[config.mk]
export PLATFORM = asap7
export DESIGN_NAME = rej_uniform_sampler
export DESIGN_NICKNAME = d
export VERILOG_FILES = /design/src/rtl/rej_uniform_sampler.sv
export SDC_FILE = /design/constraint.sdc
export NUM_CORES = 2
export LEC_CHECK = 0
export ABC_AREA = 0
export BUFFER_PORTS_ARGS = -buffer_cell BUFx2_ASAP7_75t_R
export CORE_ASPECT_RATIO = 0.75
export CORE_MARGIN = 1
export CORE_UTILIZATION = 30
export CORNER = BC
export CTS_CLUSTER_SIZE = 20
export DETAILED_ROUTE_END_ITERATION = 16
export GPL_ROUTABILITY_DRIVEN = 0
export GPL_TIMING_DRIVEN = 0
export PLACE_DENSITY_LB_ADDON = 0.08
export RECOVER_POWER = 25
export SLEW_MARGIN = 20
export SYNTH_ARGS = -nofsm -noshare
export SYNTH_HDL_FRONTEND = slang
export SYNTH_SLANG_ARGS = --single-unit
export TNS_END_PERCENT = 100
[constraint.sdc]
# times in ps, capacitances in fF
create_clock -name clk -period 743 [get_ports clk]
set_input_delay 74.3 -clock clk [delete_from_list [all_inputs] [get_ports clk]]
set_output_delay 74.3 -clock clk [all_outputs]
set_load 0.5 [all_outputs]
[src/rtl/rej_uniform_sampler.sv]
// rej_uniform_sampler
// Kyber Parse / rejection sampler placed directly after the Keccak squeeze.
// It takes R-bit XOF rate blocks and turns each 3-byte triple into two 12-bit
// candidates. A candidate is accepted when it is below Q. The block emits N
// accepted coefficients, one per valid/ready handshake, and asks for another
// rate block each time the current one runs out.
//
// Ports
//   clk          in   rising-edge clock
//   rst          in   asynchronous active-low reset
//   enable       in   start pulse, honoured only in IDLE or DONE
//   block_in     in   R-bit rate block, byte 0 = block_in[7:0] consumed first
//   block_valid  in   block_in valid
//   block_ready  out  sampler is waiting for a block (state == WAIT_BLK)
//   coeff        out  accepted coefficient, 0..Q-1
//   coeff_idx    out  index of coeff within the polynomial
//   coeff_valid  out  coeff/coeff_idx valid, held until coeff_ready
//   coeff_ready  in   downstream takes coeff this cycle
//   done         out  all N coefficients transferred
//
// state    | meaning
// ---------+-----------------------------------------------------------
// IDLE     | after reset, waiting for enable
// WAIT_BLK | block_ready high, waiting for a rate block
// PARSE    | test one candidate per cycle
// EMIT     | hold an accepted coefficient until coeff_ready
// DONE     | N coefficients transferred, done held until enable

module rej_uniform_sampler #(
    parameter int R = 1344,
    parameter int Q = 3329,
    parameter int N = 256
) (
    input  logic          clk,
    input  logic          rst,
    input  logic          enable,
    input  logic [R-1:0]  block_in,
    input  logic          block_valid,
    output logic          block_ready,
    output logic [11:0]   coeff,
    output logic [7:0]    coeff_idx,
    output logic          coeff_valid,
    input  logic          coeff_ready,
    output logic          done
);

    localparam int T  = R / 24;
    localparam int TW = (T > 1) ? $clog2(T) : 1;
    localparam logic [12:0] Q_LIM    = 13'(Q);
    localparam logic [TW-1:0] T_LAST = TW'(T - 1);
    localparam logic [7:0] CNT_LAST  = 8'(N - 1);

    typedef enum logic [2:0] {
        S_IDLE,
        S_WAIT_BLK,
        S_PARSE,
        S_EMIT,
        S_DONE
    } state_t;

    state_t state, state_nxt;

    // The block register shifts down one triple each time the pointer moves
    // on, so the current triple always sits in blk[23:0]. t is kept only to
    // detect the end of the block.
    logic [R-1:0]  blk;
    logic [TW-1:0] t;
    logic          h;
    logic [7:0]    count;

    logic [11:0] d1, d2, cand;
    logic        cand_ok, last;
    logic        start, latch, advance, load, xfer, finish;

    assign d1      = {blk[11:8], blk[7:0]};
    assign d2      = {blk[23:16], blk[15:12]};
    assign cand    = h ? d2 : d1;
    assign cand_ok = {1'b0, cand} < Q_LIM;
    assign last    = (t == T_LAST) && h;

    assign block_ready = (state == S_WAIT_BLK);

    always_ff @(posedge clk or negedge rst) begin
        if (!rst) begin
            state <= S_IDLE;
        end else begin
            state <= state_nxt;
        end
    end

    always_comb begin
        state_nxt = state;
        start     = 1'b0;
        latch     = 1'b0;
        advance   = 1'b0;
        load      = 1'b0;
        xfer      = 1'b0;
        finish    = 1'b0;
        case (state)
            S_IDLE: begin
                if (enable) begin
                    start     = 1'b1;
                    state_nxt = S_WAIT_BLK;
                end
            end
            S_WAIT_BLK: begin
                if (block_valid) begin
                    latch     = 1'b1;
                    state_nxt = S_PARSE;
                end
            end
            S_PARSE: begin
                if (cand_ok) begin
                    // Pointer stays put until the coefficient is taken.
                    load      = 1'b1;
                    state_nxt = S_EMIT;
                end else begin
                    advance   = 1'b1;
                    state_nxt = last ? S_WAIT_BLK : S_PARSE;
                end
            end
            S_EMIT: begin
                if (coeff_ready) begin
                    xfer = 1'b1;
                    if (count == CNT_LAST) begin
                        finish    = 1'b1;
                        state_nxt = S_DONE;
                    end else begin
                        advance   = 1'b1;
                        state_nxt = last ? S_WAIT_BLK : S_PARSE;
                    end
                end
            end
            S_DONE: begin
                if (enable) begin
                    start     = 1'b1;
                    state_nxt = S_WAIT_BLK;
                end
            end
            default: state_nxt = S_IDLE;
        endcase
    end

    always_ff @(posedge clk or negedge rst) begin
        if (!rst) begin
            blk         <= '0;
            t           <= '0;
            h           <= 1'b0;
            count       <= '0;
            coeff       <= '0;
            coeff_idx   <= '0;
            coeff_valid <= 1'b0;
            done        <= 1'b0;
        end else begin
            if (start) begin
                count <= '0;
                done  <= 1'b0;
            end
            if (latch) begin
                blk <= block_in;
                t   <= '0;
                h   <= 1'b0;
            end
            if (advance) begin
                if (!h) begin
                    h <= 1'b1;
                end else begin
                    h   <= 1'b0;
                    t   <= t + 1'b1;
                    blk <= blk >> 24;
                end
            end
            if (load) begin
                coeff       <= cand;
                coeff_idx   <= count;
                coeff_valid <= 1'b1;
            end
            if (xfer) begin
                coeff_valid <= 1'b0;
                count       <= count + 1'b1;
            end
            // coeff_valid drops on the same edge, so valid and done never overlap.
            if (finish) begin
                done <= 1'b1;
            end
        end
    end

endmodule

==> qor.csv <==
stage,metric,value,unit
worst_setup_path,path_buf_inv,10,
layout,design_area,1430,um^2
detailed_routing,top_layer_used,M7,
floorplan,dieWidth,72.3,um
global_route,grt-ovfl-total,0,
detailed_routing,routed-via-count,95000,
worst_setup_path,r2r_start,state[1],
layout,antennaDiodeCount,0,
detailed_routing,wl_m4,3.87,mm
synthesis,ys_types,32,
power_and_ir_drop,irDropWorstVdd,3040,uV
sta,setup_violations,0,
sta,grt_setup_unrepaired,false,
floorplan,core,3680,um^2
global_route,grt.total_usage,0.123,
cts,cts_buffers,81,
synthesis,ys.flop_type,DFFASRHQNx1,
worst_setup_path,crit_family,buffers and inverters,
worst_setup_path,crit_top_cell,BUFx2,
layout,drive_gt1_frac,0.311,
worst_hold_path,whs_endpoint,blk[1050],
place,dpl.hpwl,34.0,mm
worst_setup_path,r2r_slack,359,ps
cts,cts_tree,done,
worst_setup_path,cp-end-kind,asynchronous set/reset pin,
synthesis,yosysTopAreaCell,DFFASRHQNx1,
layout,nNetsFinal,13200,
synthesis,synth-warning-count,1,
cts,clk_latency,94,ps
synthesis,avgSynthCellArea,0.145,um^2
detailed_routing,drt-total-wl,42.4,mm
sta,fmax,1710,MHz
sta,worstMarginPinSlew,386,ps
power_and_ir_drop,pwr_density_cell,11000,nW/um^2
floorplan,num_rows,194,
run_status,failed_checks,max-slew violations,
worst_setup_path,start_kind,primary input,
detailed_routing,firstDrtPassIters,4,
synthesis,ys_seq_area_frac,0.472,
worst_setup_path,r2r_cells,9,
sta,min_period,584,ps
sta,skew,15.4,ps
synthesis,synthTopCellsByArea,"DFFASRHQNx1 (47%), OAI21x1 (14%), AO21x1 (11%)",
detailed_routing,wl_m3,19.3,mm
synthesis,syn_inst,7662,
worst_setup_path,crit_path_max_incr_delay,66,ps
cts,cts_num_sinks,1384,
detailed_routing,vias_per_cell,7.60,
detailed_routing,route.detailed.drc,0,
worst_setup_path,crit_arrival,694,ps
global_route,grt_pass1_vias,85500,
layout,fill_cells,18800,
detailed_routing,antenna_left,0,
place,pre_cts_slack,328,ps
cts,clockBufferDepth,3,
layout,area_growth,28.9,%
synthesis,async_reset_ff_frac,1.00,
power_and_ir_drop,p_leak,693,nW
cts,cts.clk_slew.worst_paths,16,ps
detailed_routing,drtIter0Drc,2038,
sta,slew_headroom,-0.205,
floorplan,pin_count,1372,
run,cap_viol_max_count,0,
cts,htree_levels,3,
floorplan,dieArea,3950,um^2
global_route,grt_max_degree,104,
worst_hold_path,min_from,block_in[1050],
cts,clockRootBuffer,BUFx16f,
worst_setup_path,slowest_stage,BUFx2,
worst_setup_path,crit_type,in -> async,
synthesis,mappedNetlistArea,1110,um^2
sta,fin_ws,159,ps
detailed_routing,routedWlPerCell,3.39,um
place,io_buffers,1371,
floorplan,chipHeight,54.7,um
sta,hold_violations,0,
worst_setup_path,worst_r2r_endpoint,blk[1338],
worst_setup_path,path_cells,"BUFx2, BUFx2, BUFx2, BUFx2, BUFx2, BUFx16f, BUFx16f, BUFx16f, BUFx24, BUFx16f",
worst_hold_path,hold_depth,5,
detailed_routing,drt-m2-wl,16.6,mm
sta,hold_ws,20.9,ps
place,dp.cells,11000,
sta,report.final.slew_viol_count,302,
global_route,grt_pass1_wl,58.2,mm
synthesis,ys_seq_elements,1384,
sta,fin_crit_sh,0.787,
layout,stdcell_count,12500,
worst_setup_path,crit_fanout,103,
power_and_ir_drop,power,0.0158,W
cts,cts_resized,0,
run_status,status,"finished, violations left",
worst_hold_path,hold_path.class,in -> reg,
synthesis,synth_top_area_frac,0.472,
floorplan,start_util,0.302,
place,dpl_cell_area,1290,um^2
worst_setup_path,worstPathRequired,853,ps
[sequential cells by signal, indices dropped and copies added (netlist names)]
name	cells
coeff_idx	8
coeff_valid	1
h	1
blk	1344
t	6
done	1
count	8
coeff	12
state	3
[through the flow]
| step | utilization | setup TNS, ps |
|---|---|---|
| floorplan | - | 0 |
| global placement | 0.350 | -1692400 |
| detailed placement | 0.352 | 0 |
| CTS | 0.390 | 0 |
| global route | 0.390 | 0 |
| finish | 0.390 | 0 |
[tightest hold or removal path, stage by stage]
cell,delay [ps]
BUFx2,11
NOR2x1,10
AO21x1,12
OR3x1,12
OAI21x1,5
[routing by layer]
metal  track usage  vias up
M4          0.0347     1173
M7               0        -
M1               -    33400
M5          0.0424       18
M2           0.295    54300
M6       0.0000927       10
M3           0.236     6091
[layout make-up]
type	instances	area [um^2]	share of cell area
Inverter	46	2.03	0.00141
Timing Repair Buffer	2759	204	0.142
Clock inverter	6	0.700	0.000489
Buffer	752	62.9	0.0439
Multi-Input combinational cell	5479	521	0.364
Clock buffer	105	39.4	0.0275
Tap cell	584	17.0	0.0119
Sequential cell	1384	525	0.366
Tie cell	1384	60.5	0.0423
[timing repair]
| action | 4_1_cts | 5_1_grt |
|---|---|---|
| setup buffers | 0 | 0 |
| hold buffers | 1372 | 0 |
| endpoints found under the hold margin | 1187 | 0 |
[worst max-delay path by stage]
stage	depth (start not counted)	slack (ps)	from	endpoint
after floorplan	10	458	count[0]	blk[810]
after global placement	1	-1561	rst	blk[1016]
after detailed placement	7	328	rst	blk[1016]
after CTS	9	355	state[1]	blk[1338]
after global routing	10	193	rst	blk[1036]
final	10	159	rst	blk[1035]
[cells in the mapped netlist, types with 6 or more instances]
library cell	number
AO21x1	1340
NAND2x1	36
OR4x1	6
OA211x2	31
BUFx2	538
NOR2x1	1327
BUFx12f	9
BUFx3	101
AND2x2	19
BUFx4f	91
OA21x2	25
OAI21x1	1328
AOI211x1	11
AND3x1	7
OR3x1	1320
BUFx6f	13
INVx1	45
DFFASRHQNx1	1384
[logic make-up after synthesis]
group	share of synthesized area
buffers and inverters	0.0585
DFF	0.472
AOI/OAI and AO/OA	0.254
other	0.0000394
and+or+nand+nor	0.215
[layout by cell type (no fill, tap or decap), types with 3 or more instances in the layout]
| master | instances |
|---|---|
| INVx1 | 45 |
| BUFx12f | 9 |
| BUFx8 | 8 |
| OAI21x1 | 1328 |
| AND4x1 | 4 |
| NAND2x1 | 36 |
| BUFx4f | 91 |
| NOR2x1 | 1327 |
| BUFx16f | 10 |
| AND3x1 | 7 |
| OR4x1 | 6 |
| OR2x2 | 4 |
| AOI21x1 | 4 |
| AOI211x1 | 11 |
| OA21x2 | 25 |
| BUFx2 | 3296 |
| BUFx6f | 13 |
| AND2x2 | 19 |
| AO32x1 | 3 |
| AO221x1 | 5 |
| BUFx3 | 101 |
| BUFx24 | 83 |
| OR3x1 | 1320 |
| TIEHIx1 | 1384 |
| BUFx12 | 5 |
| AO21x1 | 1340 |
| DFFASRHQNx1 | 1384 |
| INVx8 | 3 |
| OA211x2 | 31 |
[power by group]
part	internal (W)	total (W)	switching (W)	leakage, nW
clock	0.00160	0.00264	0.00105	41.1
sequential	0.00469	0.00603	0.00133	157
combinational	0.00362	0.00715	0.00353	495
total	0.00992	0.0158	0.00591	693
Power figures use the tool's default switching activity.
